[src/rtl/clause_stream_eval.sv]
// Streams a clause as multi-beat sub-clauses and reports SAT / UNIT / CONFLICT / UNRESOLVED.
// Result is registered on the closing beat and held until the consumer accepts it.
module clause_stream_eval #(
    parameter int SUB_W     = 5,
    parameter int VAR_BITS  = 9,
    parameter int MAX_BEATS = 4,
    parameter int ID_BITS   = 8
) (
    input  logic                      clock,
    input  logic                      reset,
    input  logic                      in_valid,
    output logic                      in_ready,
    input  logic                      in_last,
    input  logic [ID_BITS-1:0]        in_clause_id,
    input  logic [SUB_W-1:0]          unassign,
    input  logic [SUB_W-1:0]          clause_mask,
    input  logic [SUB_W*VAR_BITS-1:0] variable,
    input  logic [SUB_W-1:0]          clause_pole,
    input  logic [SUB_W-1:0]          assignment,
    output logic                      out_valid,
    input  logic                      out_ready,
    output logic [1:0]                status,
    output logic [VAR_BITS-1:0]       implied_variable,
    output logic                      new_assignment,
    output logic [ID_BITS-1:0]        out_clause_id,
    output logic                      overflow
);

    localparam int CNT_W  = $clog2(MAX_BEATS) + 1;
    localparam int OPEN_W = $clog2(SUB_W + 1) + 1;
    localparam logic [CNT_W-1:0] LAST_BEAT = CNT_W'(MAX_BEATS - 1);

    localparam logic [1:0] ST_UNRES    = 2'b00;
    localparam logic [1:0] ST_SAT      = 2'b01;
    localparam logic [1:0] ST_UNIT     = 2'b10;
    localparam logic [1:0] ST_CONFLICT = 2'b11;

    typedef enum logic {ACCUM, DONE} state_t;
    state_t state, state_next;

    logic                transfer, accept, close;
    logic [CNT_W-1:0]    beat_cnt;
    logic                sat, sat_next;
    logic [1:0]          open_cnt, open_next;
    logic [OPEN_W-1:0]   open_now, open_sum;
    logic                have_first;
    logic [VAR_BITS-1:0] first_var, first_var_next, beat_var;
    logic                first_pole, first_pole_next, beat_pole;
    logic [ID_BITS-1:0]  id_q;
    logic [SUB_W-1:0]    true_slots, open_slots;
    logic [1:0]          res_status;

    // Reset gates the handshakes so nothing is offered or accepted while it is held.
    assign in_ready  = (state == ACCUM) && !reset;
    assign out_valid = (state == DONE) && !reset;
    assign transfer  = in_valid && in_ready;
    assign accept    = out_valid && out_ready;
    assign close     = transfer && (in_last || (beat_cnt == LAST_BEAT));

    always_ff @(posedge clock) begin
        if (reset) state <= ACCUM;
        else       state <= state_next;
    end

    always_comb begin
        state_next = state;
        case (state)
            ACCUM: if (close)  state_next = DONE;
            DONE:  if (accept) state_next = ACCUM;
            default: state_next = ACCUM;
        endcase
    end

    assign true_slots = clause_mask & ~unassign & ~(assignment ^ clause_pole);
    assign open_slots = clause_mask & unassign;

    // Descending scan so the lowest open slot of the beat is the one that sticks.
    always_comb begin
        open_now  = '0;
        beat_var  = '0;
        beat_pole = 1'b0;
        for (int i = SUB_W - 1; i >= 0; i--) begin
            if (open_slots[i]) begin
                beat_var  = variable[i*VAR_BITS +: VAR_BITS];
                beat_pole = clause_pole[i];
            end
        end
        for (int i = 0; i < SUB_W; i++) begin
            open_now = open_now + OPEN_W'(open_slots[i]);
        end
    end

    always_comb begin
        sat_next        = sat | (|true_slots);
        open_sum        = OPEN_W'(open_cnt) + open_now;
        open_next       = (open_sum >= OPEN_W'(2)) ? 2'd2 : open_sum[1:0];
        first_var_next  = have_first ? first_var  : beat_var;
        first_pole_next = have_first ? first_pole : beat_pole;
        if (sat_next)             res_status = ST_SAT;
        else if (open_next == 2'd0) res_status = ST_CONFLICT;
        else if (open_next == 2'd1) res_status = ST_UNIT;
        else                      res_status = ST_UNRES;
    end

    always_ff @(posedge clock) begin
        if (reset || accept) begin
            beat_cnt         <= '0;
            sat              <= 1'b0;
            open_cnt         <= 2'd0;
            have_first       <= 1'b0;
            first_var        <= '0;
            first_pole       <= 1'b0;
            id_q             <= '0;
            status           <= ST_UNRES;
            implied_variable <= '0;
            new_assignment   <= 1'b0;
            out_clause_id    <= '0;
            overflow         <= 1'b0;
        end else if (transfer) begin
            beat_cnt   <= beat_cnt + CNT_W'(1);
            sat        <= sat_next;
            open_cnt   <= open_next;
            have_first <= have_first | (|open_slots);
            first_var  <= first_var_next;
            first_pole <= first_pole_next;
            if (beat_cnt == '0) id_q <= in_clause_id;
            if (close) begin
                status           <= res_status;
                implied_variable <= (res_status == ST_UNIT) ? first_var_next : '0;
                new_assignment   <= (res_status == ST_UNIT) ? first_pole_next : 1'b0;
                out_clause_id    <= (beat_cnt == '0) ? in_clause_id : id_q;
                // Closing without in_last can only happen on the beat-limit transfer.
                overflow         <= !in_last;
            end
        end
    end

endmodule

[config.mk]
export PLATFORM = ihp-sg13g2
export DESIGN_NAME = clause_stream_eval
export DESIGN_NICKNAME = d
export VERILOG_FILES = /design/src/rtl/clause_stream_eval.sv
export SDC_FILE = /design/constraint.sdc
export NUM_CORES = 1
export LEC_CHECK = 0
export BUFFER_PORTS_ARGS = -buffer_cell sg13g2_buf_2
export CORE_MARGIN = 24
export CORE_UTILIZATION = 39
export DETAILED_ROUTE_END_ITERATION = 10
export GPL_ROUTABILITY_DRIVEN = 0
export GPL_TIMING_DRIVEN = 1
export SYNTH_ARGS = -nofsm -noshare
export SYNTH_HDL_FRONTEND = slang
export SYNTH_SLANG_ARGS = --single-unit
[constraint.sdc]
create_clock -name clock -period 2.6 [get_ports clock]
set_clock_uncertainty 0.15 [all_clocks]
set_input_delay 0.39 -clock clock [delete_from_list [all_inputs] [get_ports clock]]
set_output_delay 0.39 -clock clock [all_outputs]
set_load 0.03 [all_outputs]
[Word-level counts from Yosys, hierarchy flattened]
Cells that the tools add are included.
Storage, ports and cells
  bits in registers: 47
  input port bits: 78
  output and inout port bits: 23
Operators by class
  $add $sub $neg: 6
  order comparisons: 1
  equal/unequal tests: 3
  mux-type cells: 22
  bitwise logic cells: 9
  reduce and logical (&&, ||, !) cells: 14
Operator list (number)
  two-way mux 9 bit: 7
  bitwise AND 5 bit: 3
  NOT 5 bit: 2
  OR reduction 5 bit: 2
  two-way mux 1 bit: 9
  two-way mux 2 bit: 4
  two-way mux 8 bit: 1
  logical AND 1 bit: 5
  XOR 5 bit: 1
  adder 2 x 4 -> 4 bit: 1
  adder 3 x 1 -> 4 bit: 1
  adder 4 x 1 -> 4 bit: 1
  >= comparator 4 x 2 -> 1 bit (second input constant): 1
  adder 2 x 1 -> 3 bit: 1
  adder 3 x 1 -> 3 bit (second input constant): 1
  equality test 3 x 2 -> 1 bit (second input constant): 1
  logical NOT 3 bit: 1
  adder 1 x 1 -> 2 bit: 1
  equality test 2 x 1 -> 1 bit (second input constant): 1
  equality test 2 bit (second input constant): 1
  logical NOT 1 bit: 2
  logical NOT 2 bit: 1
  logical OR 1 bit: 2
  OR 1 bit: 2
  other kinds (3): 3

[Longest topological paths before layout]
Gate-level depths: netlist (run 1).
  depth after elaboration: 14
  gate-level depth with buffers: 8
  mapped depth without buffers: 6

[Worst setup path before layout (run 1)]
Ideal clock, no wire load.
  kind: input-to-reg
  start: input port reset
  end: register implied_variable[0]
  library setup time: 0.126 ns
  arrival: 1.282 ns
  data required time: 2.324 ns
  path slack: 1.041 ns
  stages on the path: 7
  buffers on the path: 1
  cell sequence: nor2_2 > nand2_1 > a21oi_2 > and2_1 > nand4_1 > buf_4 > o21ai_1
Between the ends
  cells in the longest elaborated chain, start to end: 5
  elaborated cells on any way between the ends: 8
  classes of those cells: reduce/logical (8)
Ends and longest elaborated chain
  start, declared: RTL line 10  | input logic reset,
  logical NOT 1 bit: RTL line 54, 55
  logical AND 1 bit: RTL line 54  | assign in_ready = (state == ACCUM) && !reset;
  logical AND 1 bit: RTL line 56  | assign transfer = in_valid && in_ready;
  logical AND 1 bit: RTL line 58  | assign close = transfer && (in_last || (beat_cnt == LAST_BEAT));
  AND reduction 2 bit (no line)
  end signal, assigned: RTL line 129  | implied_variable <= (res_status == ST_UNIT) ? first_var_next : '0;
  end, declared: RTL line 23  | output logic [VAR_BITS-1:0] implied_variable,
Parallel ways exist; a longest one is shown, timed or not.
A chain may end at the register's enable or synchronous reset.

[Final worst setup path (run 1)]
  start: input port unassign[2]
  end: register new_assignment
Between the ends
  cells in the longest elaborated chain, start to end: 13
  elaborated cells on any way between the ends: 23
  classes of those cells: add/sub (4); order compare (1); eq/ne (2); mux (9); bitwise (5); reduce/logical (2)
Ends and longest elaborated chain
  start, declared: RTL line 15  | input logic [SUB_W-1:0] unassign,
  bitwise AND 5 bit: RTL line 75  | assign open_slots = clause_mask & unassign;
  adder 2 x 1 -> 3 bit: RTL line 89  | open_now = open_now + OPEN_W'(open_slots[i]);
  adder 3 x 1 -> 4 bit: RTL line 89
  adder 4 x 1 -> 4 bit: RTL line 89
  adder 2 x 4 -> 4 bit: RTL line 95  | open_sum = OPEN_W'(open_cnt) + open_now;
  >= comparator 4 x 2 -> 1 bit: RTL line 96  | open_next = (open_sum >= OPEN_W'(2)) ? 2'd2 : open_sum[1:0];
  two-way mux 2 bit: RTL line 96
  equality test 2 x 1 -> 1 bit: RTL line 101  | else if (open_next == 2'd1) res_status = ST_UNIT;
  two-way mux 2 bit: RTL line 101
  two-way mux 2 bit: RTL line 100  | else if (open_next == 2'd0) res_status = ST_CONFLICT;
  two-way mux 2 bit: RTL line 99  | if (sat_next) res_status = ST_SAT;
  equality test 2 bit: RTL line 130  | new_assignment <= (res_status == ST_UNIT) ? first_pole_next : 1'b0;
  two-way mux 1 bit *: RTL line 130
  end signal, assigned: RTL line 130
  end, declared: RTL line 24  | output logic new_assignment,
Mark *: on every way between the ends. The rest lies on a longest branch, timed or not.

==> out/results.txt, run 1 <==
Setup violators final: 0
Leakage: 427 nW
Ys flop type: dfrbpq_1
Io pins: 101
Startpoint types: input port
Crit path cell chain: buf_2, and2_1, buf_1, buf_1, nor2_1, buf_1, a22oi_1, and2_1, a21o_1, o21ai_1
Max FO, Critical Path: 8
Max-fanout violation count: 0
First-pass GRT wire length: 20200 um
Minimum clock period: 1840 ps
Largest net degree at the start of global routing: 9
Area fraction of the dominant cell type after synthesis: 43.4%
Place WS: 530 ps
Die Area: 0.0271 sq mm
Fin. Hold Viols: 0
TritonCTS Sinks: 47
Site Rows: 30
Most common cell after layout, fill and taps aside: buf_2
Clock latency on the worst-skew pair: 230 ps
Sequential cell area fraction in the yosys report: 43.4%
PD cells: 234 mW/mm^2
Number of global-route vias before repair: 3143
GRT Total Usage: 6.67%
Distinct cells, synth: 31
Initial antenna violation count: 0
Root buffer cell: buf_4
Initial drt markers: 170
Port bufs: 100
Run status: finished clean
Die height: 165 um
Crit path max-delay family: buffers and inverters
Slew Limit Headroom: 88.4%
Longest Clk Path Bufs: 2
Final Slew Violations: 0
FILL cells: 821
Slack of the critical path: 755 ps
MaxCap Viol Count: 0
Top cell type by total area after synthesis: dfrbpq_1
Synth Area per Inst: 14.9 sq um
Ys Warns: 1
TAP cells: 0
Detailed Routing Iterations Pass 1: 4
Core Region: 0.0132 sq mm
Unrepaired setup endpoints after global routing: false
Final wirelength: 13400 um
Gate Count Post-Synth: 356
HPWL Detailed: 11300 um
# DRC: 0
Final Cycle Share: 70.9%
Post-Syn Area: 0.00531 sq mm
Initial Util: 40.2%
Clk slew on worst S/H paths: 50 ps
Hold Crit Class: reg2reg
Crit path DAT: 1800 ps
Critical Path RT: 2550 ps
Remaining Overflow, GRT: 0
Critical path endpoint category: flop
Setup CP Type: in2reg
Register bit total from synthesis: 47
Synth top area cells: dfrbpq_1, nand2_1, a221oi_1
Post-CTS Setup Bufs: 0
Tot Pwr: 1.57 mW
Fraction of layout cells with a size suffix above 1: 22.0%
DRT antenna net count: 0
Routed WL per cell: 25.8 um
Final TNS setup: 0 ps
Most frequent cells in the layout: buf_2, nand2_1, dfrbpq_1, tiehi, nor2_1
Area grow syn2layout: 26.4%
CTS tree: built
Antenna diodes: 0
CP peak stage delay: 220 ps
Slowest cell on the critical path: nor2_1
CTS hold repair buffers: 0
Via density: 5.77
Die Wd: 165 um
Buf+Inv Stages, Crit Path: 4
Number of vias in the routed layout: 2994
Net count, final: 598
Num CTS Buffers: 9
Fmax: 0.542 GHz
Peak VDD IR: 9.86 mV
Crit-path most repeated cell: buf_1
PostCTS Resize Cnt: 0
Worst-margin pin slew: 292 ps
H-tree levels: 3
[final cells by class]
| type | instances | area, sq um | area share, % |
|---|---|---|---|
| multi-input cells | 279 | 2780 | 41.4 |
| flip-flops and latches | 47 | 2300 | 34.3 |
| clock buffers | 9 | 131 | 1.95 |
| tie cells | 47 | 341 | 5.08 |
| inverters | 7 | 38.1 | 0.567 |
| clock inverters | 1 | 5.44 | 0.0811 |
| repair buffers | 129 | 1120 | 16.6 |
[registers in the layout, indices dropped and copies added, names as in the netlist]
register / count
beat_cnt: 3
first_pole: 1
first_var: 9
have_first: 1
id_q: 8
implied_variable: 9
new_assignment: 1
open_cnt: 2
out_clause_id: 8
overflow: 1
sat: 1
state: 1
status: 2
[worst paths after layout]
kind	startpoint	end	slack, ps	cells past startpoint
setup / recovery	unassign[2]	new_assignment	760	10
hold / removal	implied_variable[3]	implied_variable[3]	140	2
setup reg to reg	open_cnt[0]	implied_variable[8]	1070	7
hold reg to reg	implied_variable[3]	implied_variable[3]	140	2
[power by group]
part | switching [mW] | internal [mW]
Clock | 0.162 | 0.129
Combinational | 0.142 | 0.113
Sequential | 0.0126 | 1.02
Total | 0.316 | 1.26
[worst min-delay path, stage by stage (launching register included)]
cell,delay (ps)
dfrbpq_1,180
nand2_1,40
o21ai_1,40
[stage by stage]
stage / std cells / hold WS (ps) / util, % / cell area [sq um]
6_report: 519 / 135 / 50.8 / 6720
5_1_grt: 519 / 163 / 50.8 / 6720
4_1_cts: 519 / 139 / 50.8 / 6720
3_5_place_dp: 509 / 125 / 49.7 / 6580
3_3_place_gp: 509 / 120 / 49.7 / 6580
2_1_floorplan: 402 / 127 / - / 5640
[synth_stat cells (all sizes together) (2+ instances only)]
master  count
nand4       4
o21ai      15
a221oi     23
a21oi      30
nor2       43
or3         9
nand3b      3
a22oi      13
nand2      51
buf        22
nor2b       4
mux2        9
inv         7
dfrbpq     47
xnor2      10
nor3       21
nand3       7
nand2b      2
a21o       13
and2       18
[cells by family (layout without fill, tap and decap cells)]
logic type                after synthesis  count (layout)  synth area share [%]
AOI/OAI and AO/OA                      94              94                  20.0
xor gates and xnor gates               11              11                  3.01
buffers and inverters                  29             146                  4.17
DFF                                    47              47                  43.4
muxes                                   9               9                  3.08
other                                   1              47                 0.137
and+or+nand+nor                       165             165                  26.3
[per-layer routing]
| metal | vias up | GRT usage (%) | wire, um |
|---|---|---|---|
| Metal1 | 1580 | - | - |
| Metal2 | 1356 | 16.0 | 6790 |
| Metal3 | 58 | 11.2 | 6340 |
| Metal4 | 0 | 0.0169 | 245 |
| Metal5 | - | 0 | 0 |
Note: power is estimated with default switching activity, not from simulation.
==> run 2, diff against run 1 <==
--- a/config.mk
+++ b/config.mk
@@ -11,6 +11,7 @@
 export DETAILED_ROUTE_END_ITERATION = 10
 export GPL_ROUTABILITY_DRIVEN = 0
 export GPL_TIMING_DRIVEN = 1
+export PLACE_DENSITY = 0.66
 export SYNTH_ARGS = -nofsm -noshare
 export SYNTH_HDL_FRONTEND = slang
 export SYNTH_SLANG_ARGS = --single-unit
==> constraint.sdc (replaced) <==
create_clock -name clock -period 1.6 [get_ports clock]
set_clock_uncertainty 0.15 [all_clocks]
set_input_delay 0.24 -clock clock [delete_from_list [all_inputs] [get_ports clock]]
set_output_delay 0.24 -clock clock [all_outputs]
set_load 0.03 [all_outputs]
==> run 2 against run 1 <==
Effect of this change: combinational power is 67% higher; highest routed layer unchanged; critical endpoint is now implied_variable[0]; final cell count rose by 1.3%; first-iteration DRC count is 1.2% lower; worst setup slack got worse by 610 ps; sequential power increased by 62%; non-clock buffer count rose by 7; register-to-register slack worse by 910 ps; largest cell class unchanged; via count is 0.30% higher.
==> out/results.txt, run 2 (synthesis results as in run 1) <==
Port bufs: 100 (unchanged)
Antenna diodes: 0 (unchanged)
Number of global-route vias before repair: 3237 (+3.0%)
Setup violators final: 0 (unchanged)
Hold WS: 44.2 ps (-90.9 ps)
Crit-path most repeated cell: buf_2
Slew Limit Headroom: 82.2% (-6.2 points)
Initial antenna violation count: 0 (unchanged)
Slowest cell on the critical path: nand4_1
Metal3 WL: 6310 um (-0.49%)
Leakage: 424 nW (-0.74%)
Die height: 165 um (unchanged)
TritonCTS Sinks: 47 (unchanged)
Clk slew on worst S/H paths: 50 ps (about the same)
Most common cell after layout, fill and taps aside: buf_2
Place WS: -96.9 ps (-627 ps)
Max FO, Critical Path: 7 (-1)
# DRC: 0 (unchanged)
Worst-margin pin slew: 446 ps (+155 ps)
Critical Path RT: 1550 ps (-1000 ps)
First-pass GRT wire length: 20700 um (+2.9%)
Buf+Inv Stages, Crit Path: 2 (-2)
Fin. Hold Viols: 0 (unchanged)
TAP cells: 0 (unchanged)
Unrepaired setup endpoints after global routing: false
Final Cycle Share: 90.9%
Crit path max-delay family: simple AND/OR/NAND/NOR gates
Hold Path Origin: in_clause_id[3]
PostCTS Resize Cnt: 0 (unchanged)
Worst r2r src: open_cnt[0]
MaxCap Viol Count: 0 (unchanged)
Crit path DAT: 1400 ps (-400 ps)
Fmax: 0.687 GHz
Setup CP Type: in2reg
HPWL Detailed: 11400 um (+0.92%)
Run status: finished clean
Post-CTS Setup Bufs: 0 (unchanged)
Final wirelength: 13500 um (+0.89%)
FILL cells: 806 (-1.8%)
H-tree levels: 3 (unchanged)
Routed Metal2 length: 6810 um (+0.27%)
Core Region: 0.0132 sq mm (unchanged)
CP peak stage delay: 230 ps (about the same)
Num CTS Buffers: 9 (unchanged)
Initial drt markers: 168 (-1.2%)
Die Area: 0.0271 sq mm (unchanged)
Reg2Reg Depth: 6 (-1)
Metal4 routed WL: 377 um (+54%)
Hold EP: id_q[3]
Crit path cell chain: buf_2, and2_1, xnor2_1, a21oi_1, nor4_1, nand4_1, buf_2, o21ai_1
Hold path cells: 3 (+1)
Via density: 5.71 (-1.0%)
Minimum clock period: 1450 ps
Storage element area: 0.00230 sq mm (unchanged)
Io pins: 101 (unchanged)
Number of vias in the routed layout: 3003 (+0.30%)
Initial Util: 40.2% (unchanged)
Multi-input gate area: 0.00278 sq mm (unchanged)
R2R Path End: implied_variable[0]
Fraction of layout cells with a size suffix above 1: 22.6% (+0.66 points)
Peak VDD IR: 4.62 mV (-53%)
Most frequent cells in the layout: buf_2, nand2_1, dfrbpq_1, tiehi, nor2_1
Die Wd: 165 um (unchanged)
CTS hold repair buffers: 0 (unchanged)
Slack of the critical path: 145 ps (-610 ps)
Flop2flop setup slack: 160 ps (-910 ps)
Max-fanout violation count: 0 (unchanged)
Top layer in use: Metal4
Largest net degree at the start of global routing: 9 (unchanged)
Top flop regs: first_var x9, implied_variable x9
Net count, final: 605 (+1.2%)
Final Slew Violations: 0 (unchanged)
Root buffer cell: buf_4
Detailed Routing Iterations Pass 1: 4 (unchanged)
Hold Crit Class: in2reg
Critical path endpoint category: flop
Routed WL per cell: 25.7 um (-0.45%)
Site Rows: 30 (unchanged)
Area grow syn2layout: 28.2%
DRT antenna net count: 0 (unchanged)
PD cells: 376 mW/mm^2 (+60%)
GRT Total Usage: 6.80% (+0.13 points)
Remaining Overflow, GRT: 0 (unchanged)
Longest Clk Path Bufs: 2 (unchanged)
CTS tree: built
Clock latency on the worst-skew pair: 220 ps (about the same)
Startpoint types: input port
## run 2: cell types whose count changed in the layout (fill, tap and decap cells not counted)
| cell | delta |
|---|---|
| buf_1 | +2 |
| buf_2 | +2 |
| buf_8 | +2 |
| buf_4 | +1 |
## run 2: worst max-delay path by stage
stage                    from             endpoint  cells after the start  slack [ps]
2_1_floorplan           reset  implied_variable[0]                      7         190
3_3_place_gp   clause_pole[3]  implied_variable[3]                      8          10
3_5_place_dp      unassign[2]  implied_variable[0]                      8        -100
4_1_cts           unassign[2]  implied_variable[0]                      8         140
5_1_grt           unassign[2]  implied_variable[6]                      8          30
6_report          unassign[2]  implied_variable[0]                      8         150
## run 2: per-layer routing
metal   GRT usage [%]  vias up
Metal5              0        -
Metal4              0        0
Metal3           11.5       69
Metal2           16.2     1335
Metal1              -     1599
## run 2: through the flow
step	cells	util, %	cell area, sq um	power, mW	TNS, ps
finish	526	51.5	6810	2.56	0
global route	526	51.5	6810	2.67	0
CTS	526	51.5	6810	2.58	0
detailed placement	516	50.5	6670	2.12	-758
global placement	516	50.5	6670	2.11	0
floorplan	402	-	5640	1.95	0
## run 2: report_power, final
group	internal [mW]	switching [mW]
clock network	0.209	0.250
registers	1.65	0.0207
logic	0.192	0.234
total	2.05	0.504
## run 2: worst reg2reg max path: stages, from the launching register on
cell and delay (ps):
dfrbpq_1 240, xnor2_1 170, a21oi_1 70, nor4_1 170, nand4_1 230, buf_2 180
o21ai_1 100
## run 2: cell type report
type | count | area share [%]
tie | 47 | 5.01
inverter | 7 | 0.560
sequential | 47 | 33.8
multi-input combinational | 279 | 40.8
timing repair buffer | 136 | 17.8
clock inverter | 1 | 0.0799
clock buffer | 9 | 1.92
==> run 3, diff against run 2 <==
--- a/config.mk
+++ b/config.mk
@@ -12,6 +12,8 @@
 export GPL_ROUTABILITY_DRIVEN = 0
 export GPL_TIMING_DRIVEN = 1
 export PLACE_DENSITY = 0.66
+export REMOVE_ABC_BUFFERS = 1
+export SLEW_MARGIN = 15
 export SYNTH_ARGS = -nofsm -noshare
 export SYNTH_HDL_FRONTEND = slang
 export SYNTH_SLANG_ARGS = --single-unit
==> run 3 against run 2 <==
Effect of this change: combinational power is essentially flat; die area did not move; worst hold slack worse by 5.9 ps; sequential share of layout area increased by 0.13 points; global-route usage up 0.26 points; sequential cell count unchanged; non-clock buffer count down 1; worst setup slack better by 38 ps; count of clock-buffer cells in the layout did not move; largest cell class unchanged.
==> out/results.txt, run 3 (synthesis results as in run 1) <==
Run status: finished clean
Fraction of layout cells with a size suffix above 1: 22.9% (+0.23 points)
Via density: 5.76 (+0.96%)
Crit path cell chain: buf_2, and2_1, buf_1, nor3_2, buf_2, a22oi_1, and2_1, a21o_1, o21ai_1
Most common cell after layout, fill and taps aside: buf_2
PD cells: 379 mW/mm^2 (+0.80%)
CP peak stage delay: 190 ps (-40 ps)
GRT Total Usage: 7.06% (+0.26 points)
Routed Metal2 length: 7250 um (+6.5%)
Die Area: 0.0271 sq mm (unchanged)
Port bufs: 100 (unchanged)
Place WS: -38.8 ps (+58.0 ps)
Die Wd: 165 um (unchanged)
Core Region: 0.0132 sq mm (unchanged)
Fin. Hold Viols: 0 (unchanged)
Fmax: 0.706 GHz (+2.7%)
Routed WL per cell: 26.3 um (+2.6%)
Area grow syn2layout: 27.7%
DRT antenna net count: 0 (unchanged)
Slew Limit Headroom: 89.5% (+7.3 points)
Number of global-route vias before repair: 3194 (-1.3%)
Cells after DPL: 515 (-0.19%)
Critical path endpoint category: flop
Setup CP Type: in2reg
Initial drt markers: 184 (+9.5%)
PostCTS Resize Cnt: 0 (unchanged)
MaxCap Viol Count: 0 (unchanged)
H-tree levels: 3 (unchanged)
Worst Setup EP: implied_variable[1]
Top flop regs: first_var x9, implied_variable x9
HPWL Detailed: 11500 um (+0.60%)
Worst Setup SP: unassign[2]
Most frequent cells in the layout: buf_2, nand2_1, dfrbpq_1, tiehi, nor2_1
Initial antenna violation count: 0 (unchanged)
Num CTS Buffers: 9 (unchanged)
Slowest cell on the critical path: buf_2
Root buffer cell: buf_4
Metal4 routed WL: 521 um (+38%)
Final TNS setup: 0 ps (unchanged)
Peak VDD IR: 7.36 mV (+59%)
Clk slew on worst S/H paths: 50 ps (about the same)
Top layer in use: Metal4
Buf+Inv Stages, Crit Path: 3 (+1)
Final Cycle Share: 88.6% (-2.4 points)
Slack of the critical path: 183 ps (+37.7 ps)
TritonCTS Sinks: 47 (unchanged)
Critical Path RT: 1550 ps (about the same)
TAP cells: 0 (unchanged)
First-pass GRT wire length: 21300 um (+2.8%)
CTS hold repair buffers: 0 (unchanged)
Crit path DAT: 1370 ps (-30 ps)
Initial Util: 40.2% (unchanged)
Startpoint types: input port
Flop2flop setup slack: 200 ps (+40 ps)
Largest net degree at the start of global routing: 9 (unchanged)
Worst r2r src: open_cnt[0]
Remaining Overflow, GRT: 0 (unchanged)
Io pins: 101 (unchanged)
Net count, final: 604 (-0.17%)
Unrepaired setup endpoints after global routing: false
Metal3 WL: 6050 um (-4.2%)
Die height: 165 um (unchanged)
Reg2Reg Depth: 6 (unchanged)
Antenna diodes: 0 (unchanged)
Site Rows: 30 (unchanged)
Placed cell area: 0.00665 sq mm (-0.38%)
Max-fanout violation count: 0 (unchanged)
R2R Path End: implied_variable[1]
Longest Clk Path Bufs: 2 (unchanged)
Detailed Routing Iterations Pass 1: 4 (unchanged)
Post-CTS Setup Bufs: 0 (unchanged)
Levels on crit path: 9 (+1)
CTS tree: built
Hold WS: 38.4 ps (-5.86 ps)
Crit path max-delay family: buffers and inverters
Number of vias in the routed layout: 3026 (+0.77%)
Leakage: 426 nW (+0.47%)
Non-filler instance count after layout: 525 (-0.19%)
Minimum clock period: 1420 ps (-37.7 ps)
Fin area: 0.00678 sq mm (-0.37%)
Setup violators final: 0 (unchanged)
Final Slew Violations: 0 (unchanged)
Clock latency on the worst-skew pair: 230 ps (about the same)
Max FO, Critical Path: 8 (+1)
Final wirelength: 13800 um (+2.4%)
# DRC: 0 (unchanged)
Worst-margin pin slew: 264 ps (-183 ps)
Hold Crit Class: in2reg
run 3: cell count changes in the layout (fill, tap and decap cells not counted), sizes merged:
cell	before	now
buf	145	144
run 3: worst min-delay path by stage:
stage | start | to | slack, ps | cells after the start
floorplan | id_q[0] | id_q[0] | 130 | 2
global placement | implied_variable[3] | implied_variable[3] | 120 | 2
detailed placement | implied_variable[3] | implied_variable[3] | 120 | 2
CTS | in_clause_id[0] | id_q[0] | 30 | 3
global route | in_clause_id[6] | id_q[6] | 30 | 3
finish | in_clause_id[7] | id_q[7] | 40 | 3
run 3: layout make-up:
cell class	count	area (sq um)
clock buffer	9	131
multi-input combinational	279	2780
timing repair buffer	135	1190
tie	47	341
fill	818	6440
inverter	7	38.1
sequential	47	2300
clock inverter	1	5.44
run 3: power by group:
part | internal [mW] | switching (mW)
sequential | 1.65 | 0.0209
clock | 0.209 | 0.259
combinational | 0.191 | 0.237
run 3: through the flow:
step	power [mW]	util, %
finish	2.57	51.3
global route	2.68	51.3
CTS	2.59	51.3
detailed placement	2.12	50.3
floorplan	1.94	-
global placement	2.11	50.3
run 3: per-layer routing:
layer | up-vias | track usage, %
Metal4 | 0 | 0
Metal5 | - | 0
Metal2 | 1350 | 18.2
Metal1 | 1598 | -
Metal3 | 78 | 10.9
run 3: worst reg2reg max path, stage by stage, from the launching register on:
cell	delay, ps
dfrbpq_1	240
xnor2_1	160
a21oi_1	60
nor4_1	180
nand4_1	210
buf_1	170
o21ai_1	110
